This design was run with modified .lib files in place of the original ASAP7 PDK's. Gate delays, capacitances and power were changed (see the excerpt below), so these are not the results of the original ASAP7. The PDK's .lef, .gds and wire RC files are unchanged.

File: src/rtl/mem_bus_arbiter.sv
// Two-port (fetch/data) to single memory master arbiter with stall watchdog.
// Ports: clk, reset (async, active-high); i_* fetch port (read-only);
//   d_* data port; m_* memory master; grant (00 none/01 fetch/10 data);
//   bus_error (sticky watchdog flag).
// Optional: define ARB_ROUND_ROBIN_EN for round-robin contention handling;
//   otherwise the data port always wins.
module mem_bus_arbiter #(
    parameter int unsigned MAX_WAIT = 255
) (
    input  logic        clk,
    input  logic        reset,
    input  logic [31:0] i_address,
    input  logic        i_read,
    output logic [31:0] i_readdata,
    output logic        i_waitrequest,
    input  logic [31:0] d_address,
    input  logic        d_read,
    input  logic        d_write,
    input  logic [31:0] d_writedata,
    input  logic [3:0]  d_byteenable,
    output logic [31:0] d_readdata,
    output logic        d_waitrequest,
    output logic [31:0] m_address,
    output logic        m_read,
    output logic        m_write,
    output logic [31:0] m_writedata,
    output logic [3:0]  m_byteenable,
    input  logic [31:0] m_readdata,
    input  logic        m_waitrequest,
    output logic [1:0]  grant,
    output logic        bus_error
);

    localparam logic [15:0] LP_MAX_WAIT = 16'(MAX_WAIT);

    typedef enum logic [1:0] {
        IDLE    = 2'b00,
        GRANT_I = 2'b01,
        GRANT_D = 2'b10
    } state_t;

    state_t      r_state;
    state_t      w_next;
    logic [15:0] r_wait_cnt;
    logic        r_bus_error;
    logic        w_d_req;
    logic        w_pick_d;
    logic        w_watchdog;

    assign w_d_req    = d_read | d_write;
    assign w_watchdog = (r_state != IDLE) && (r_wait_cnt == LP_MAX_WAIT);

`ifdef ARB_ROUND_ROBIN_EN
    // 1: data port was served last, so fetch wins the next contention
    logic r_last_d;
    logic w_leave;

    assign w_leave  = (r_state != IDLE) && (w_next == IDLE);
    assign w_pick_d = w_d_req && (!i_read || !r_last_d);

    always_ff @(posedge clk or posedge reset) begin
        if (reset) begin
            r_last_d <= 1'b1;
        end else if (w_leave) begin
            r_last_d <= (r_state == GRANT_D);
        end
    end
`else
    assign w_pick_d = w_d_req;
`endif

    always_comb begin
        w_next        = r_state;
        m_address     = '0;
        m_read        = 1'b0;
        m_write       = 1'b0;
        m_writedata   = '0;
        m_byteenable  = '0;
        i_readdata    = '0;
        d_readdata    = '0;
        // a requesting port stalls until it is granted
        i_waitrequest = i_read;
        d_waitrequest = w_d_req;
        unique case (r_state)
            IDLE: begin
                if (w_pick_d) begin
                    w_next = GRANT_D;
                end else if (i_read) begin
                    w_next = GRANT_I;
                end
            end
            GRANT_I: begin
                m_address     = i_address;
                m_byteenable  = 4'hF;
                i_waitrequest = m_waitrequest;
                i_readdata    = m_readdata;
                if (w_watchdog) begin
                    // release the port with a null response
                    i_waitrequest = 1'b0;
                    i_readdata    = '0;
                    w_next        = IDLE;
                end else begin
                    m_read = i_read;
                    if (!i_read || !m_waitrequest) begin
                        w_next = IDLE;
                    end
                end
            end
            GRANT_D: begin
                m_address     = d_address;
                m_writedata   = d_writedata;
                m_byteenable  = d_byteenable;
                d_waitrequest = m_waitrequest;
                d_readdata    = m_readdata;
                if (w_watchdog) begin
                    d_waitrequest = 1'b0;
                    d_readdata    = '0;
                    w_next        = IDLE;
                end else begin
                    // simultaneous read+write resolves to a write
                    m_write = d_write;
                    m_read  = d_read & ~d_write;
                    if (!w_d_req || !m_waitrequest) begin
                        w_next = IDLE;
                    end
                end
            end
            default: begin
                w_next = IDLE;
            end
        endcase
    end

    always_ff @(posedge clk or posedge reset) begin
        if (reset) begin
            r_state <= IDLE;
        end else begin
            r_state <= w_next;
        end
    end

    // cleared while idle, so every grant starts counting from zero
    always_ff @(posedge clk or posedge reset) begin
        if (reset) begin
            r_wait_cnt <= '0;
        end else if (r_state == IDLE) begin
            r_wait_cnt <= '0;
        end else if (m_waitrequest) begin
            r_wait_cnt <= r_wait_cnt + 16'd1;
        end
    end

    always_ff @(posedge clk or posedge reset) begin
        if (reset) begin
            r_bus_error <= 1'b0;
        end else if (w_watchdog) begin
            r_bus_error <= 1'b1;
        end
    end

    assign grant     = r_state;
    assign bus_error = r_bus_error;

endmodule
File: config.mk
export PLATFORM = asap7
export DESIGN_NAME = mem_bus_arbiter
export DESIGN_NICKNAME = d
export VERILOG_FILES = /design/src/rtl/mem_bus_arbiter.sv
export SDC_FILE = /design/constraint.sdc
export NUM_CORES = 1
export LEC_CHECK = 0
export ABC_AREA = 1
export BC_NLDM_LIB_FILES = /design/modified/asap7sc7p5t_AO_RVT_FF_nldm_211120.lib /design/modified/asap7sc7p5t_INVBUF_RVT_FF_nldm_220122.lib /design/modified/asap7sc7p5t_OA_RVT_FF_nldm_211120.lib /design/modified/asap7sc7p5t_SIMPLE_RVT_FF_nldm_211120.lib /design/modified/asap7sc7p5t_SEQ_RVT_FF_nldm_220123.lib
export BUFFER_PORTS_ARGS = -buffer_cell BUFx3_ASAP7_75t_R
export CAP_MARGIN = 20
export CORE_ASPECT_RATIO = 0.6
export CORE_MARGIN = 1.5
export CORE_UTILIZATION = 39
export CORNER = BC
export CTS_CLUSTER_DIAMETER = 30
export DETAILED_ROUTE_END_ITERATION = 10
export GPL_ROUTABILITY_DRIVEN = 1
export GPL_TIMING_DRIVEN = 0
export PLACE_DENSITY_LB_ADDON = 0.2
export SLEW_MARGIN = 25
export SYNTH_ARGS = -nofsm -noshare
export SYNTH_HDL_FRONTEND = slang
export SYNTH_SLANG_ARGS = --single-unit
export TNS_END_PERCENT = 50
File: constraint.sdc
# times in ps, capacitances in fF
create_clock -name clk -period 270 [get_ports clk]
set_input_delay 27 -clock clk [delete_from_list [all_inputs] [get_ports clk]]
set_output_delay 27 -clock clk [all_outputs]
set_load 1 [all_outputs]
File: asap7_excerpts/config.mk
# Some lines of asap7/config.mk
# The design's config.mk overrides what is set with ?=.
export DONT_USE_CELLS          = *x1p*_ASAP7* *xp*_ASAP7*
export DONT_USE_CELLS          += SDF* ICG*
export MIN_ROUTING_LAYER       ?= M2
export MIN_CLK_ROUTING_LAYER   ?= M4
export MAX_ROUTING_LAYER       ?= M7
File: asap7_excerpts/tech.lef
# Some lines of asap7/lef/asap7_tech_1x_201209.lef
LAYER M1
  TYPE ROUTING ;
  DIRECTION VERTICAL ;
  PITCH 0.036 ;
  WIDTH 0.018 ;
END M1
LAYER M2
  TYPE ROUTING ;
  DIRECTION HORIZONTAL ;
  WIDTH 0.018 ;
  PITCH 0.045 0.036 ;
END M2
LAYER M3
  TYPE ROUTING ;
  DIRECTION VERTICAL ;
  PITCH 0.036 ;
  WIDTH 0.018 ;
END M3
LAYER M4
  TYPE ROUTING ;
  DIRECTION HORIZONTAL ;
  PITCH 0.048 ;
  WIDTH 0.024 ;
END M4
LAYER M5
  TYPE ROUTING ;
  DIRECTION VERTICAL ;
  PITCH 0.048 ;
  WIDTH 0.024 ;
END M5
LAYER M6
  TYPE ROUTING ;
  DIRECTION HORIZONTAL ;
  PITCH 0.064 ;
  WIDTH 0.032 ;
END M6
LAYER M7
  TYPE ROUTING ;
  DIRECTION VERTICAL ;
  PITCH 0.064 ;
  WIDTH 0.032 ;
  TYPE ROUTING ;
  DIRECTION VERTICAL ;
END M7
# Some lines of asap7/lef/asap7sc7p5t_28_R_1x_220121a.lef
SITE asap7sc7p5t
  CLASS CORE ;
  SIZE 0.054 BY 0.270 ;
END asap7sc7p5t
File: asap7_excerpts/setRC.tcl
# Some lines of asap7/setRC.tcl
# kohm/um and fF/um, for estimates until the routed wires are extracted.
set_layer_rc -layer M2 -resistance 4.62311E-02 -capacitance 1.84542E-01
set_layer_rc -layer M3 -resistance 3.63251E-02 -capacitance 1.53955E-01
set_layer_rc -layer M4 -resistance 2.03083E-02 -capacitance 1.89434E-01
set_layer_rc -layer M5 -resistance 1.93005E-02 -capacitance 1.71593E-01
set_layer_rc -layer M6 -resistance 1.18619E-02 -capacitance 1.76146E-01
set_layer_rc -layer M7 -resistance 1.25311E-02 -capacitance 1.47030E-01
set_wire_rc -signal -resistance 3.23151E-02 -capacitance 1.73323E-01
set_wire_rc -clock -resistance 5.13971E-02 -capacitance 1.44549E-01
File: asap7_excerpts/modified/cells.lib
/* Modified .lib (not the original ASAP7 values) */
/* An excerpt, not the whole library; the values are the modified ones that the flow read. It holds,
   for a selection of cell families, the type with the most total area after synthesis of the first
   run. It also covers part of the worst setup path after layout of the first run. Some of that
   path's arcs have their delay table, with only the index points near the path's slews and loads.
   Further tables are examples, with their first few index points only. Units and nominal
   conditions, the same in each file, are given once. Other cells, attributes and tables are
   omitted. */
/* /design/modified/asap7sc7p5t_AO_RVT_FF_nldm_211120.lib (modified) */
library (asap7sc7p5t_AO_RVT_FF_nldm_211120) {
  delay_model : table_lookup;
  capacitive_load_unit (1,ff);
  leakage_power_unit : "1pW";
  time_unit : "1ps";
  voltage_unit : "1V";
  input_threshold_pct_fall : 50;
  input_threshold_pct_rise : 50;
  nom_voltage : 0.77;
  output_threshold_pct_fall : 50;
  output_threshold_pct_rise : 50;
  slew_lower_threshold_pct_fall : 10;
  slew_lower_threshold_pct_rise : 10;
  slew_upper_threshold_pct_fall : 90;
  slew_upper_threshold_pct_rise : 90;
  lu_table_template (delay_template_7x7_x1) {
    variable_1 : input_net_transition;
    variable_2 : total_output_net_capacitance;
  }
  power_lut_template (power_template_7x7_x1) {
    variable_1 : input_transition_time;
    variable_2 : total_output_net_capacitance;
  }
  cell (AO22x1_ASAP7_75t_R) {
    area : 0.13122;
    leakage_power () {
      value : 140.88;
    }
    pin (Y) {
      direction : output;
      function : "(A1 * A2) + (B1 * B2)";
      timing () {
        related_pin : "A1";
        timing_sense : positive_unate;
        timing_type : combinational;
        cell_rise (delay_template_7x7_x1) {
          index_1 ("5, 10, 20");
          index_2 ("0.72, 1.44, 2.88");
          values ( \
            "12.1571, 14.1012, 17.4557", \
            "12.9104, 14.8519, 18.2063", \
            "14.3337, 16.2843, 19.6436" \
          );
        }
      }
      internal_power () {
        related_pin : "B2";
        when : "(!A1 * !A2 * B1)";
        rise_power (power_template_7x7_x1) {
          index_1 ("5, 10, 20");
          index_2 ("0.72, 1.44, 2.88");
          values ( \
            "0.115206, 0.119917, 0.125028", \
            "0.111297, 0.115733, 0.120906", \
            "0.107834, 0.110801, 0.115007" \
          );
        }
      }
    }
    pin (A1) {
      direction : input;
      capacitance : 0.473238;
      rise_capacitance : 0.473238;
      fall_capacitance : 0.472971;
    }
    pin (A2) {
      direction : input;
      capacitance : 0.514246;
      rise_capacitance : 0.507933;
      fall_capacitance : 0.514246;
    }
    pin (B1) {
      direction : input;
      capacitance : 0.501014;
      rise_capacitance : 0.501014;
      fall_capacitance : 0.495095;
    }
    pin (B2) {
      direction : input;
      capacitance : 0.531387;
      rise_capacitance : 0.531387;
      fall_capacitance : 0.530729;
    }
  }
}
/* /design/modified/asap7sc7p5t_INVBUF_RVT_FF_nldm_220122.lib (modified) */
library (asap7sc7p5t_INVBUF_RVT_FF_nldm_211120) {
  lu_table_template (delay_template_7x7_x1) {
    variable_1 : input_net_transition;
    variable_2 : total_output_net_capacitance;
  }
  cell (BUFx2_ASAP7_75t_R) {
    area : 0.0729;
    leakage_power () {
      value : 159.171;
    }
    pin (Y) {
      direction : output;
      function : "A";
    }
    pin (A) {
      direction : input;
      capacitance : 0.582812;
      rise_capacitance : 0.582812;
      fall_capacitance : 0.582473;
    }
  }
  cell (BUFx3_ASAP7_75t_R) {
    area : 0.08748;
    pin (Y) {
      direction : output;
      function : "A";
      timing () {
        related_pin : "A";
        timing_sense : positive_unate;
        timing_type : combinational;
        cell_rise (delay_template_7x7_x1) {
          index_1 ("5, 10, 20");
          index_2 ("1.44, 2.88");
          values ( \
            "12.527, 14.3324", \
            "14.178, 15.9598", \
            "17.0915, 18.8946" \
          );
        }
      }
    }
    pin (A) {
      direction : input;
      capacitance : 0.700448;
      rise_capacitance : 0.7003;
      fall_capacitance : 0.700448;
    }
  }
  cell (BUFx6f_ASAP7_75t_R) {
    area : 0.1458;
    pin (Y) {
      direction : output;
      function : "A";
      timing () {
        related_pin : "A";
        timing_sense : positive_unate;
        timing_type : combinational;
        cell_rise (delay_template_7x7_x1) {
          index_1 ("20, 40");
          index_2 ("5.76, 11.52");
          values ( \
            "18.3601, 21.5187", \
            "22.1629, 25.4006" \
          );
        }
      }
    }
    pin (A) {
      direction : input;
      capacitance : 1.34649;
      rise_capacitance : 1.34649;
      fall_capacitance : 1.34292;
    }
  }
  cell (INVx1_ASAP7_75t_R) {
    area : 0.04374;
    leakage_power () {
      value : 80.562;
    }
    pin (Y) {
      direction : output;
      function : "!A";
      timing () {
        related_pin : "A";
        timing_sense : negative_unate;
        timing_type : combinational;
        cell_rise (delay_template_7x7_x1) {
          index_1 ("5, 10");
          index_2 ("0.72, 1.44");
          values ( \
            "4.94214, 6.82132", \
            "6.34855, 8.42151" \
          );
        }
      }
    }
    pin (A) {
      direction : input;
      capacitance : 0.861482;
      rise_capacitance : 0.861434;
      fall_capacitance : 0.861482;
    }
  }
}
/* /design/modified/asap7sc7p5t_OA_RVT_FF_nldm_211120.lib (modified) */
library (asap7sc7p5t_OA_RVT_FF_nldm_211120) {
  lu_table_template (delay_template_7x7_x1) {
    variable_1 : input_net_transition;
    variable_2 : total_output_net_capacitance;
  }
  cell (OAI21x1_ASAP7_75t_R) {
    area : 0.11664;
    leakage_power () {
      value : 110.805;
    }
    pin (Y) {
      direction : output;
      function : "(!A1 * !A2) + (!B)";
      timing () {
        related_pin : "A1";
        timing_sense : negative_unate;
        timing_type : combinational;
        cell_rise (delay_template_7x7_x1) {
          index_1 ("5, 10, 20");
          index_2 ("0.72, 1.44, 2.88");
          values ( \
            "8.69147, 10.8756, 15.1016", \
            "10.4077, 12.5576, 16.7964", \
            "13.2718, 15.9309, 20.4715" \
          );
        }
      }
    }
    pin (A1) {
      direction : input;
      capacitance : 1.17725;
      rise_capacitance : 1.17725;
      fall_capacitance : 1.16367;
    }
    pin (A2) {
      direction : input;
      capacitance : 1.02497;
      rise_capacitance : 1.02373;
      fall_capacitance : 1.02497;
    }
    pin (B) {
      direction : input;
      capacitance : 1.30995;
      rise_capacitance : 1.30936;
      fall_capacitance : 1.30995;
    }
  }
}
/* /design/modified/asap7sc7p5t_SIMPLE_RVT_FF_nldm_211120.lib (modified) */
library (asap7sc7p5t_SIMPLE_RVT_FF_nldm_250407) {
  lu_table_template (delay_template_7x7) {
    variable_1 : input_net_transition;
    variable_2 : total_output_net_capacitance;
  }
  power_lut_template (power_template_7x7) {
    variable_1 : input_transition_time;
    variable_2 : total_output_net_capacitance;
  }
  cell (AND3x2_ASAP7_75t_R) {
    area : 0.10206;
    cell_leakage_power : 113.272;
    leakage_power () {
      value : 113.272;
    }
    pin (Y) {
      direction : output;
      function : "(A * B * C)";
      timing () {
        related_pin : "B";
        timing_sense : positive_unate;
        timing_type : combinational;
        cell_rise (delay_template_7x7) {
          index_1 ("10, 20, 40");
          index_2 ("1.44, 2.88");
          values ( \
            "20.388, 23.1711", \
            "22.2891, 25.0715", \
            "25.4382, 28.2749" \
          );
        }
      }
      internal_power () {
        related_pin : "C";
        rise_power (power_template_7x7) {
          index_1 ("5, 10");
          index_2 ("1.44, 2.88, 5.76");
          values ( \
            "0.425747, 0.43367, 0.447871", \
            "0.418927, 0.426476, 0.441159" \
          );
        }
      }
    }
    pin (A) {
      direction : input;
      capacitance : 0.614878;
      rise_capacitance : 0.614069;
      fall_capacitance : 0.614878;
    }
    pin (B) {
      direction : input;
      capacitance : 0.575595;
      rise_capacitance : 0.575595;
      fall_capacitance : 0.565269;
    }
    pin (C) {
      direction : input;
      capacitance : 0.606787;
      rise_capacitance : 0.606787;
      fall_capacitance : 0.595655;
    }
  }
  cell (NAND2x2_ASAP7_75t_R) {
    area : 0.1458;
    pin (Y) {
      direction : output;
      function : "(!A) + (!B)";
      timing () {
        related_pin : "B";
        timing_sense : negative_unate;
        timing_type : combinational;
        cell_rise (delay_template_7x7) {
          index_1 ("5, 10, 20, 40, 80");
          index_2 ("1.44, 2.88, 5.76, 11.52");
          values ( \
            "7.04023, 9.37116, 13.8007, 22.3863", \
            "8.7945, 11.1465, 15.5972, 24.24", \
            "11.289, 14.3909, 19.334, 28.0053", \
            "14.9525, 18.9843, 25.4726, 35.636", \
            "20.4312, 25.7501, 34.2693, 47.6252" \
          );
        }
      }
    }
    pin (A) {
      direction : input;
      capacitance : 1.78423;
      rise_capacitance : 1.78423;
      fall_capacitance : 1.73076;
    }
    pin (B) {
      direction : input;
      capacitance : 1.8885;
      rise_capacitance : 1.88526;
      fall_capacitance : 1.8885;
    }
  }
  cell (NAND3x1_ASAP7_75t_R) {
    area : 0.16038;
    cell_leakage_power : 127.721;
    leakage_power () {
      value : 127.721;
    }
    pin (Y) {
      direction : output;
      function : "(!A) + (!B) + (!C)";
    }
    pin (A) {
      direction : input;
      capacitance : 1.20758;
      rise_capacitance : 1.20383;
      fall_capacitance : 1.20758;
    }
    pin (B) {
      direction : input;
      capacitance : 1.17467;
      rise_capacitance : 1.17467;
      fall_capacitance : 1.13652;
    }
    pin (C) {
      direction : input;
      capacitance : 1.1334;
      rise_capacitance : 1.1334;
      fall_capacitance : 1.09115;
    }
  }
  cell (NOR2x1_ASAP7_75t_R) {
    area : 0.08748;
    cell_leakage_power : 67.4332;
    leakage_power () {
      value : 67.4332;
    }
    pin (Y) {
      direction : output;
      function : "(!A * !B)";
    }
    pin (A) {
      direction : input;
      capacitance : 0.936918;
      rise_capacitance : 0.905365;
      fall_capacitance : 0.936918;
    }
    pin (B) {
      direction : input;
      capacitance : 0.949603;
      rise_capacitance : 0.949603;
      fall_capacitance : 0.947918;
    }
  }
  cell (NOR2x2_ASAP7_75t_R) {
    area : 0.1458;
    pin (Y) {
      direction : output;
      function : "(!A * !B)";
      timing () {
        related_pin : "A";
        timing_sense : negative_unate;
        timing_type : combinational;
        cell_fall (delay_template_7x7) {
          index_1 ("20, 40, 80");
          index_2 ("1.44, 2.88");
          values ( \
            "12.4301, 15.1032", \
            "15.9819, 19.4979", \
            "20.8065, 25.348" \
          );
        }
      }
    }
    pin (A) {
      direction : input;
      capacitance : 1.81315;
      rise_capacitance : 1.75335;
      fall_capacitance : 1.81315;
    }
    pin (B) {
      direction : input;
      capacitance : 1.91486;
      rise_capacitance : 1.91486;
      fall_capacitance : 1.91123;
    }
  }
  cell (TIEHIx1_ASAP7_75t_R) {
    area : 0.04374;
    cell_leakage_power : 1.62591;
    leakage_power () {
      value : 1.62591;
    }
    pin (H) {
      direction : output;
      function : "1";
    }
  }
}
/* /design/modified/asap7sc7p5t_SEQ_RVT_FF_nldm_220123.lib (modified) */
library (asap7sc7p5t_SEQ_RVT_FF_nldm_220123) {
  lu_table_template (delay_template_7x7) {
    variable_1 : input_net_transition;
    variable_2 : total_output_net_capacitance;
  }
  power_lut_template (passive_power_template_7x1) {
    variable_1 : input_transition_time;
  }
  cell (DFFASRHQNx1_ASAP7_75t_R) {
    area : 0.37908;
    leakage_power () {
      value : 375.622;
    }
    pin (QN) {
      direction : output;
      function : "IQN";
      timing () {
        related_pin : "CLK";
        timing_sense : non_unate;
        timing_type : rising_edge;
        cell_fall (delay_template_7x7) {
          index_1 ("5, 10, 20");
          index_2 ("2.88, 5.76");
          values ( \
            "45.8215, 55.2621", \
            "47.3286, 56.7664", \
            "50.0771, 59.5154" \
          );
        }
      }
    }
    pin (CLK) {
      direction : input;
      capacitance : 0.548436;
      rise_capacitance : 0.548436;
      fall_capacitance : 0.548224;
      internal_power () {
        when : "(!D * !RESETN * !SETN * !QN)";
        rise_power (passive_power_template_7x1) {
          index_1 ("5, 10");
          values ( \
            "0.277635, 0.273618" \
          );
        }
      }
    }
    pin (D) {
      direction : input;
      capacitance : 0.679538;
      rise_capacitance : 0.679538;
      fall_capacitance : 0.676357;
    }
    pin (RESETN) {
      direction : input;
      capacitance : 0.875171;
      rise_capacitance : 0.875171;
      fall_capacitance : 0.87233;
    }
    pin (SETN) {
      direction : input;
      capacitance : 1.26926;
      rise_capacitance : 1.2667;
      fall_capacitance : 1.26926;
    }
    ff (IQN,IQNN) {
      clear : "!SETN";
      clocked_on : "CLK";
      next_state : "!D";
      preset : "!RESETN";
    }
  }
}
Results with the modified .lib:
## Cells and area after synthesis of the first run, for the excerpt's cell types

Cells by type:

| cell type | number | area (sq um) |
|---|---|---|
| DFFASRHQNx1 | 19 | 7.203 |
| AND3x2 | 60 | 6.124 |
| AO22x1 | 32 | 4.199 |
| BUFx2 | 23 | 1.677 |
| NOR2x1 | 14 | 1.225 |
| BUFx6f | 7 | 1.021 |
| INVx1 | 23 | 1.006 |
| NAND3x1 | 5 | 0.802 |
| OAI21x1 | 6 | 0.700 |
| NAND2x2 | 4 | 0.583 |
| NOR2x2 | 4 | 0.583 |
| BUFx3 | 1 | 0.087 |
| TIEHIx1 | 1 | 0.044 |
| types not in the excerpt (12) | 99 | 9.360 |
| all cells | 298 | 34.613 |

## Cell delays on the worst setup path of the routed design of the first run

Extracted parasitics: loads include the wires, and delays are computed at the effective capacitance, not at the whole load.

- Path kind: register to output
- Clock arrival at the launching flip-flop: 42.5 ps

Arc by arc:

| cell type | arc | edges | input wire delay (ps) | input slew (ps) | output load (fF) | arc delay (ps) |
|---|---|---|---|---|---|---|
| DFFASRHQNx1 | CLK to QN | rise to fall | 0.0 | 18.3 | 3.61 | 51.9 |
| NAND2x1 | B to Y | fall to rise | 0.4 | 30.8 | 1.84 | 18.3 |
| NOR2x2 | A to Y | rise to fall | 0.1 | 22.1 | 1.93 | 13.7 |
| NAND2x2 | B to Y | fall to rise | 0.1 | 14.4 | 2.04 | 10.9 |
| NOR2x2 | B to Y | rise to fall | 0.2 | 15.7 | 6.97 | 18.0 |
| NAND2x2 | B to Y | fall to rise | 0.9 | 27.3 | 7.03 | 23.3 |
| BUFx6f | A to Y | rise to rise | 0.9 | 31.4 | 7.41 | 20.9 |
| AND3x2 | B to Y | rise to rise | 1.8 | 14.1 | 1.14 | 20.6 |
| BUFx3 | A to Y | rise to rise | 0.2 | 9.0 | 1.52 | 13.9 |

- Arrival: 238.5 ps
- Data required time: 243.0 ps
- Setup slack: 4.5 ps

Results with the modified .lib:
==> run_results.csv, run 1 <==
group,metric,value,unit
timing,fmax,3770,MHz
clocking,numCtsBuffers,3,
cells_and_area,num-nets-final,744,
placement,placed_area,61.1,µm²
logic_synthesis,synth_area_per_cell,0.116,µm²
logic_synthesis,synthDominantAreaCellType,"DFFASRHQNx1",
critical_path,rr_startpoint,"r_wait_cnt[1]$_DFFE_PP0P_",
critical_path,critical_path.max_stage_delay,52,ps
clocking,clk_path_buf_depth,2,
clocking,clk_pin_slew_worst_paths,18,ps
logic_synthesis,yosys-top-cells-count,"60 x AND3x2, 53 x AND3x1, 32 x AO22x1",
timing,hold_viol_final,0,
logic_synthesis,synth.most_common_cell,"AND3x2",
cells_and_area,multi_input_area,23.6,µm²
floorplan,ios,277,
clocking,clk_latency,42,ps
logic_synthesis,yosysSeqAreaShare,20.8,%
critical_path,critPathCapture,"d_readdata[3]",
floorplan,core_area,85.3,µm²
placement,port_buffers,276,
detailed_routing,first_pass_iters,4,
floorplan,die_area,156,µm²
outcome,status,"completed",
logic_synthesis,syn_inst,298,
logic_synthesis,synth_warnings,1,
cells_and_area,fin_area,62.3,µm²
floorplan,die_w,15.2,µm
logic_synthesis,ys_top_cells_by_area,"DFFASRHQNx1 21%, AND3x2 18%, AND3x1 13%",
placement,hpwlAfterDp,1470,µm
timing,finalSetupViolations,0,
critical_path,worstPathCellList,"NAND2x1 > NOR2x2 > NAND2x2 > NOR2x2 > NAND2x2 > BUFx6f > AND3x2 > BUFx3",
global_routing,grtUsagem3,22.6,%
power,max-vdd-ir-drop,3700,µV
cells_and_area,syn_to_final_growth,79.9,%
floorplan,start_util,40.6,%
detailed_routing,vias,4501,
timing,rsz0062_at_grt,"true",
clocking,cts_sinks,19,
detailed_routing,drc,0,
detailed_routing,postRouteWirelength,1670,µm
clocking,cts_tree,"built",
power,pwr_density_cell,14000,nW/µm²
critical_path,r2r_end,"r_wait_cnt[11]$_DFFE_PP0P_",
detailed_routing,drt_iter0_drc,81,
global_routing,grt_util_m2,23.2,%
logic_synthesis,synth_cell_types,25,
detailed_routing,ant_nets,0,
logic_synthesis,netlist_area,34.6,µm²
critical_path,crit_family,"simple AND/OR/NAND/NOR gates",
timing,relSlewSlack,61.2,%
timing,clock_skew,2.30,ps
global_routing,grtUsageTotal,12.2,%
critical_path,r2r_slack,84,ps
cells_and_area,drive_above_1_share,65.5,%
logic_synthesis,ys_seq_elements,19,
power,p_leak,73.0,nW
run,maxCapViolCount,0,
logic_synthesis,dominantRegCellSynth,"DFFASRHQNx1",
clocking,clock-root-buffer,"BUFx4",
clocking,cts_max_level,1,
critical_path,critical_path_arrival,238,ps
critical_path,ff2ff_path_depth,7,
detailed_routing,wl_per_cell,2.54,µm
critical_path,cp_max_fo,10,
floorplan,rows,26,
detailed_routing,via_per_inst,6.85,
min_path,hp-class,"in -> reg",
critical_path,critPathRequiredTime,243,ps
critical_path,crit_start,"r_wait_cnt[9]$_DFFE_PP0P_",
placement,place_ws,34.2,ps
placement,gp_congestion,0.718,
critical_path,crit_path_end_kind,"output pin",
timing,finalMaxSlewViolations,0,
global_routing,grt_start_max_net_pins,20,
critical_path,slowest_stage,"DFFASRHQNx1",
critical_path,critPathLaunchType,"flip-flop",
logic_synthesis,async_flop_share,100,%
global_routing,gr-total-overflow,0,
critical_path,cp_num_buf_inv,2,
global_routing,grt.busiest_layer,"M2",
global_routing,grt_use_m4,9.39,%
timing,worst_pin_slew,124,ps
timing,worst_slack,4.54,ps
cells_and_area,fill_cells,464,
logic_synthesis,synth.top_cell.area_share,20.8,%
critical_path,cp.depth,8,
cells_and_area,seq_area,7.20,µm²
global_routing,grt_pass1_vias,4134,
timing,timing.final.crit_share,98.3,%
timing,period_needed,265,ps
global_routing,grt_pass1_wl,2410,µm
floorplan,die_y,10.3,µm
critical_path,timing_worst_setup_path_type,"reg -> out",
cells_and_area,antenna_cells,0,
[tightest hold or removal path: stages]
cell	delay [ps]
BUFx3	12
AND4x1	12
INVx1	6
OAI21x1	6
[layer usage]
| metal | vias up | routed length, µm |
|---|---|---|
| M3 | 487 | 711 |
| M6 | 0 | 0 |
| M2 | 2217 | 517 |
| M4 | 135 | 319 |
| M7 | - | 0 |
| M5 | 0 | 120 |
| M1 | 1662 | - |
[sequential cells by signal, summed over array words and instances (netlist names)]
| signal | count |
|---|---|
| grant | 2 |
| r_wait_cnt | 16 |
| bus_error | 1 |
[layout by cell type (no fill, tap or decap), types with 14 or more instances in the layout]
cell type and count:
AO21x1 17, AND3x1 53, INVx1 23, AND3x2 60, BUFx2 24, NOR2x1 14, DFFASRHQNx1 19, TIEHIx1 19
AO22x1 32, BUFx3 285
[metrics by stage]
step                setup TNS (ps)  std cells  power [mW]  util (%)  hold slack, ps
finish                           0        657       0.870      73.0            7.90
global route                 -9.09        657       0.906      73.0            8.35
CTS                              0        655       0.874      72.7            7.90
detailed placement               0        644       0.811      71.6            40.6
global placement                 0        644       0.805      71.6            39.5
floorplan                        0        316       0.472         -            38.3
[worst min-delay path by stage]
stage	start	endpoint	slack [ps]	depth (start not counted)
6_report	i_read	grant[0]$_DFFE_PP0P_	8	4
5_1_grt	i_read	grant[0]$_DFFE_PP0P_	8	4
4_1_cts	i_read	grant[0]$_DFFE_PP0P_	8	4
3_5_place_dp	r_wait_cnt[9]$_DFFE_PP0P_	r_wait_cnt[9]$_DFFE_PP0P_	41	1
3_3_place_gp	r_wait_cnt[9]$_DFFE_PP0P_	r_wait_cnt[9]$_DFFE_PP0P_	40	1
2_1_floorplan	r_wait_cnt[9]$_DFFE_PP0P_	r_wait_cnt[9]$_DFFE_PP0P_	38	1
[area by class of cell]
class | count | share of cell area (%)
well taps | 52 | 2.43
inverters | 24 | 1.85
clock buffers | 4 | 0.609
tie cells | 19 | 1.33
repair buffers | 284 | 39.9
flip-flops and latches | 19 | 11.6
multi-input cells | 224 | 37.9
plain buffers | 31 | 4.47
[cells by family (layout without fill, tap and decap cells)]
kind of cell	after synthesis	count (layout)	synth area share, %
flip-flops	19	19	20.8
buffers and inverters	55	343	11.4
other	1	19	0.126
AND/OR/NAND/NOR	155	156	44.6
AO/OA/AOI/OAI	68	68	23.1
[power breakdown]
group,switching [mW],total (mW),internal [mW],leakage (nW)
clock network,0.0352,0.0572,0.0220,0.497
logic,0.377,0.742,0.366,68.7
registers,0.00597,0.0706,0.0646,3.79
total,0.418,0.870,0.452,73.0
[repair_timing]
item	4_1_cts	5_1_grt
cloned	2	0
setup buffers	5	2
setup endpoints to repair	60	63
resized for setup	0	2
pin swaps	1	20
hold buffers	0	0
(Power assumes the default switching activity.)
==> inputs of run 2 (changes only) <==
- clock period: 270 -> 264 ps (I/O delays scaled with it)
Results with the modified .lib:
==> run_results.csv, run 2 (synthesis gave the netlist of run 1 again) <==
group,metric,value,unit
outcome,status,"completed",
detailed_routing,vias,4430,
cells_and_area,num-nets-final,743,
cells_and_area,utilization,73.0,%
critical_path,timing_worst_setup_path_type,"reg -> out",
detailed_routing,dr_wl_m4,311,µm
cells_and_area,seq_area,7.20,µm²
timing,rsz0062_at_grt,"true",
cells_and_area,fin_area,62.3,µm²
run,maxCapViolCount,0,
critical_path,critPathRequiredTime,238,ps
detailed_routing,dr_wl_m3,714,µm
power,pwr_density_cell,14300,nW/µm²
clocking,clock-root-buffer,"BUFx4",
clocking,cts_sinks,19,
timing,finalMaxSlewViolations,0,
global_routing,grt_start_max_net_pins,20,
global_routing,grt_pass1_wl,2420,µm
placement,hpwlAfterDp,1470,µm
cells_and_area,stdcell_count,656,
detailed_routing,ant_nets,0,
timing,worst_pin_slew,127,ps
floorplan,die_w,15.2,µm
cells_and_area,final_common_cell,"BUFx3",
timing,hold_viol_final,0,
cells_and_area,largest_register,"r_wait_cnt",
timing,fmax,3820,MHz
critical_path,crit_family,"simple AND/OR/NAND/NOR gates",
critical_path,critPathLaunchType,"flip-flop",
placement,port_buffers,276,
placement,placed_area,61.1,µm²
cells_and_area,drive_above_1_share,65.4,%
cells_and_area,fill_cells,466,
clocking,clk_path_buf_depth,2,
global_routing,gr-total-overflow,0,
clocking,clk_latency,42,ps
critical_path,critical_path.max_stage_delay,52,ps
timing,period_needed,262,ps
detailed_routing,postRouteWirelength,1670,µm
placement,place_ws,28.8,ps
power,total_power,0.892,mW
placement,dpl.cell_count,644,
power,p_leak,73.1,nW
critical_path,cp_max_fo,10,
detailed_routing,wl_m2,520,µm
cells_and_area,largest_reg_flops,16,
floorplan,start_util,40.6,%
floorplan,die_area,156,µm²
clocking,numCtsBuffers,3,
global_routing,grt_pass1_vias,4148,
timing,timing.final.crit_share,99.2,%
critical_path,worstPathCellList,"NAND2x1 > NOR2x2 > NAND2x2 > NOR2x2 > NAND2x1 > BUFx6f > AND3x2 > BUFx3",
power,max-vdd-ir-drop,3780,µV
detailed_routing,first_pass_iters,4,
critical_path,r2r_slack,79,ps
timing,worst_slack,2.22,ps
floorplan,rows,26,
timing,clock_skew,2.09,ps
global_routing,grtUsageTotal,12.2,%
critical_path,crit_path_end_kind,"output pin",
cells_and_area,layout_common_cells,"283 x BUFx3, 60 x AND3x2, 53 x AND3x1",
detailed_routing,wl_per_cell,2.54,µm
floorplan,die_y,10.3,µm
detailed_routing,drc,0,
clocking,cts_max_level,1,
floorplan,ios,277,
timing,relSlewSlack,60.5,%
detailed_routing,drt_iter0_drc,65,
detailed_routing,via_per_inst,6.75,
critical_path,cp_num_buf_inv,2,
critical_path,slowest_stage,"DFFASRHQNx1",
min_path,hp-class,"in -> reg",
clocking,cts_tree,"built",
cells_and_area,multi_input_area,23.6,µm²
placement,gp_congestion,0.718,
cells_and_area,syn_to_final_growth,79.9,%
floorplan,core_area,85.3,µm²
timing,finalSetupViolations,0,
critical_path,critical_path_arrival,235,ps
cells_and_area,antenna_cells,0,
clocking,clk_pin_slew_worst_paths,18,ps
## run 2: cell types whose count changed in the layout (fill, tap and decap cells not counted), sizes merged
cell,before,now
BUF,319,318
## run 2: area by class of cell
cell class                      count  area share [%]
Timing Repair Buffer              283            39.9
Sequential cell                    19            11.6
Multi-Input combinational cell    224            37.9
Tap cell                           52            2.44
Clock buffer                        4           0.609
Tie cell                           19            1.33
Buffer                             31            4.47
Inverter                           24            1.85
## run 2: repair_timing
item | in CTS | in global routing
gates cloned | 2 | 0
pin swaps | 2 | 33
endpoints found under the setup margin | 60 | 52
hold buffers | 0 | 0
setup buffers | 6 | 0
gates resized for setup | 0 | 3
endpoints found under the hold margin | 0 | 0
## run 2: per-layer routing
metal	part of all wire [%]	vias up	GRT usage, %
M7	0	-	0
M6	0	0	0
M5	7.3	0	4.77
M4	19	135	9.39
M3	43	466	22.7
M2	31	2169	23.2
M1	-	1660	-
## run 2: where the power goes
part           switching [mW]  internal [mW]
Clock                  0.0361         0.0225
Combinational           0.387          0.374
Sequential            0.00610         0.0661
Total                   0.429          0.463
## run 2: worst min-delay path: cells and delay by family
kind / cells / cell delay (ps)
AO/OA/AOI/OAI: 1 / 6
AND/OR/NAND/NOR: 1 / 13
buffers and inverters: 2 / 18
## run 2: stage by stage
stage               hold WS (ps)  setup TNS [ps]
floorplan                   37.7               0
CTS                         7.30               0
finish                      7.47               0
detailed placement          40.6               0
global placement            39.5               0
global route                7.75           -78.8
## run 2: worst paths after layout
kind	startpoint	depth (start not counted)	end
min in group asynchronous	reset	2	bus_error$_DFFE_PP0P_
max in group asynchronous	reset	2	r_wait_cnt[7]$_DFFE_PP0P_
max	r_wait_cnt[9]$_DFFE_PP0P_	8	i_readdata[30]
min reg2reg	r_wait_cnt[9]$_DFFE_PP0P_	1	r_wait_cnt[9]$_DFFE_PP0P_
max reg2reg	r_wait_cnt[1]$_DFFE_PP0P_	7	r_wait_cnt[11]$_DFFE_PP0P_
min	i_read	4	grant[0]$_DFFE_PP0P_
==> inputs of run 3 (changes only) <==
- ABC_AREA: 1 -> default
- CORE_UTILIZATION: 39 -> 37
Results with the modified .lib:
==> run_results.csv, run 3 <==
group,metric,value,unit
outcome,status,"finished, violations left",
outcome,failed_checks,"negative setup slack",
power,pwr_density_cell,6250,nW/µm²
logic_synthesis,async_flop_share,100,%
global_routing,grt_pass1_vias,3759,
placement,gp_congestion,0.670,
logic_synthesis,yosysSeqAreaShare,23.2,%
detailed_routing,dr_wl_m4,305,µm
timing,timing.final.crit_share,107,%
logic_synthesis,synth.top_cell.area_share,23.2,%
detailed_routing,dr_wl_m3,711,µm
clocking,cts_sinks,19,
timing,worst_slack,-19.3,ps
timing,rsz0062_at_grt,"true",
cells_and_area,drive_above_1_share,72.3,%
timing,fin_hold_ws,6.22,ps
timing,relSlewSlack,62.6,%
floorplan,ios,277,
logic_synthesis,dominantRegCellSynth,"DFFASRHQNx1",
cells_and_area,antenna_cells,0,
power,p_leak,71.1,nW
cells_and_area,fin_area,60.5,µm²
critical_path,slowest_stage,"DFFASRHQNx1",
cells_and_area,final_common_cell,"BUFx3",
critical_path,cp_max_fo,5,
logic_synthesis,synth_warnings,1,
clocking,clk_latency,42,ps
global_routing,gr-total-overflow,0,
floorplan,start_util,39.0,%
floorplan,die_w,14.8,µm
critical_path,critPathLaunchType,"flip-flop",
global_routing,grt_pass1_wl,2390,µm
min_path,hold_depth,2,
detailed_routing,vias,4259,
cells_and_area,num-nets-final,716,
run,maxCapViolCount,0,
logic_synthesis,synth_area_per_cell,0.117,µm²
detailed_routing,postRouteWirelength,1690,µm
cells_and_area,largest_reg_flops,16,
power,max-vdd-ir-drop,2150,µV
critical_path,critical_path_arrival,257,ps
critical_path,r2r_end,"r_wait_cnt[15]$_DFFE_PP0P_",
logic_synthesis,synth_cell_types,30,
cells_and_area,largest_register,"r_wait_cnt",
cells_and_area,fill_cells,401,
logic_synthesis,netlist_area,31.0,µm²
global_routing,grtUsageTotal,12.9,%
floorplan,die_y,10.1,µm
clocking,clk_pin_slew_worst_paths,17,ps
clocking,cts_tree,"built",
logic_synthesis,yosys-top-cells-count,"71 x AND2x2, 40 x AND3x1, 33 x AO22x1",
timing,clock_skew,2.22,ps
detailed_routing,drc,0,
detailed_routing,ant_nets,0,
logic_synthesis,synthDominantAreaCellType,"DFFASRHQNx1",
critical_path,crit_family,"simple AND/OR/NAND/NOR gates",
detailed_routing,via_per_inst,6.79,
cells_and_area,utilization,76.1,%
clocking,numCtsBuffers,3,
critical_path,worstPathCellList,"OR4x2 > OR2x6 > OA21x2 > BUFx3 > AND2x2 > BUFx3",
critical_path,crit_path_end_kind,"output pin",
clocking,clock-root-buffer,"BUFx4",
global_routing,grt_start_max_net_pins,20,
critical_path,timing_worst_setup_path_type,"reg -> out",
floorplan,die_area,150,µm²
timing,period_needed,283,ps
timing,finalSetupViolations,65,
logic_synthesis,ys_seq_elements,19,
detailed_routing,wl_per_cell,2.69,µm
critical_path,rr_startpoint,"r_wait_cnt[3]$_DFFE_PP0P_",
clocking,cts_max_level,1,
critical_path,r2r_slack,28,ps
logic_synthesis,synth.most_common_cell,"AND2x2",
detailed_routing,first_pass_iters,2,
floorplan,rows,25,
critical_path,critical_path.max_stage_delay,52,ps
power,total_power,0.378,mW
logic_synthesis,syn_inst,266,
floorplan,core_area,79.5,µm²
critical_path,path_common_cell,"BUFx3",
clocking,clk_path_buf_depth,2,
placement,placed_area,57.4,µm²
min_path,hp-start,"m_waitrequest",
critical_path,cp_num_buf_inv,2,
critical_path,ff2ff_path_depth,5,
detailed_routing,drt_iter0_drc,134,
logic_synthesis,ys_top_cells_by_area,"DFFASRHQNx1 23%, AND2x2 20%, AO22x1 14%",
placement,port_buffers,276,
cells_and_area,layout_common_cells,"281 x BUFx3, 60 x AND2x2, 40 x AND3x1",
cells_and_area,syn_to_final_growth,94.9,%
timing,worst_pin_slew,120,ps
timing,fmax,3530,MHz
timing,finalMaxSlewViolations,0,
timing,hold_viol_final,0,
placement,hpwlAfterDp,1440,µm
critical_path,critPathRequiredTime,238,ps
detailed_routing,wl_m2,486,µm
min_path,holdPathEnd,"r_wait_cnt[0]$_DFFE_PP0P_",
min_path,hp-class,"in -> reg",
run 3: worst max-delay path by stage:
| stage | startpoint | to | slack [ps] | cells past startpoint |
|---|---|---|---|---|
| global placement | r_wait_cnt[2]$_DFFE_PP0P_ | d_readdata[11] | 0.4 | 6 |
| CTS | r_wait_cnt[0]$_DFFE_PP0P_ | d_readdata[20] | -24 | 6 |
| detailed placement | r_wait_cnt[2]$_DFFE_PP0P_ | d_readdata[1] | 1 | 6 |
| floorplan | r_wait_cnt[2]$_DFFE_PP0P_ | d_readdata[10] | 27 | 5 |
| finish | r_wait_cnt[0]$_DFFE_PP0P_ | d_readdata[14] | -19 | 6 |
| global route | r_wait_cnt[0]$_DFFE_PP0P_ | i_readdata[14] | -25 | 6 |
run 3: metrics by stage:
| step | setup slack, ps | instances | TNS [ps] |
|---|---|---|---|
| final | -19.3 | 627 | -1008 |
| after global routing | -25.1 | 627 | -1436 |
| after floorplan | 27.3 | 284 | 0 |
| after global placement | 0.435 | 610 | 0 |
| after detailed placement | 0.999 | 610 | 0 |
| after CTS | -23.8 | 623 | -1348 |
run 3: repair_timing:
action / in CTS / in global routing
setup endpoints to repair: 67 / 88
endpoints found under the hold margin: 0 / 0
setup buffers: 6 / 4
cloned: 3 / 0
hold buffers: 0 / 0
resized for setup: 31 / 5
pin swaps: 6 / 2
run 3: layout make-up:
| type | instances | area, µm² | area share, % |
|---|---|---|---|
| clock buffers | 4 | 0.379 | 0.627 |
| plain buffers | 23 | 2.08 | 3.45 |
| inverters | 12 | 0.539 | 0.892 |
| multi-input cells | 212 | 22.2 | 36.7 |
| repair buffers | 288 | 25.8 | 42.6 |
| tie cells | 19 | 0.831 | 1.37 |
| well taps | 50 | 1.46 | 2.41 |
| flip-flops and latches | 19 | 7.20 | 11.9 |
run 3: cell families (layout without fill, tap and decap cells):
family	count (synthesis)	in the layout	share of synthesized area, %
other cells	1	19	0.141
xor+xnor	4	4	2.07
compound gates	61	62	24.2
buf+inv	35	327	7.66
simple gates	146	146	42.7
flops	19	19	23.2
run 3: routing by layer:
layer / track usage, % / vias up
M6: 0 / 0
M7: 0 / -
M2: 22.7 / 2025
M1: - / 1542
M4: 10.3 / 209
M3: 24.3 / 481
M5: 6.23 / 2
run 3: power by group:
part	internal [mW]	switching [mW]	total, mW	leakage [nW]
Combinational	0.146	0.115	0.261	66.8
Sequential	0.0553	0.00433	0.0596	3.80
Clock	0.0225	0.0347	0.0572	0.497
Total	0.224	0.154	0.378	71.1
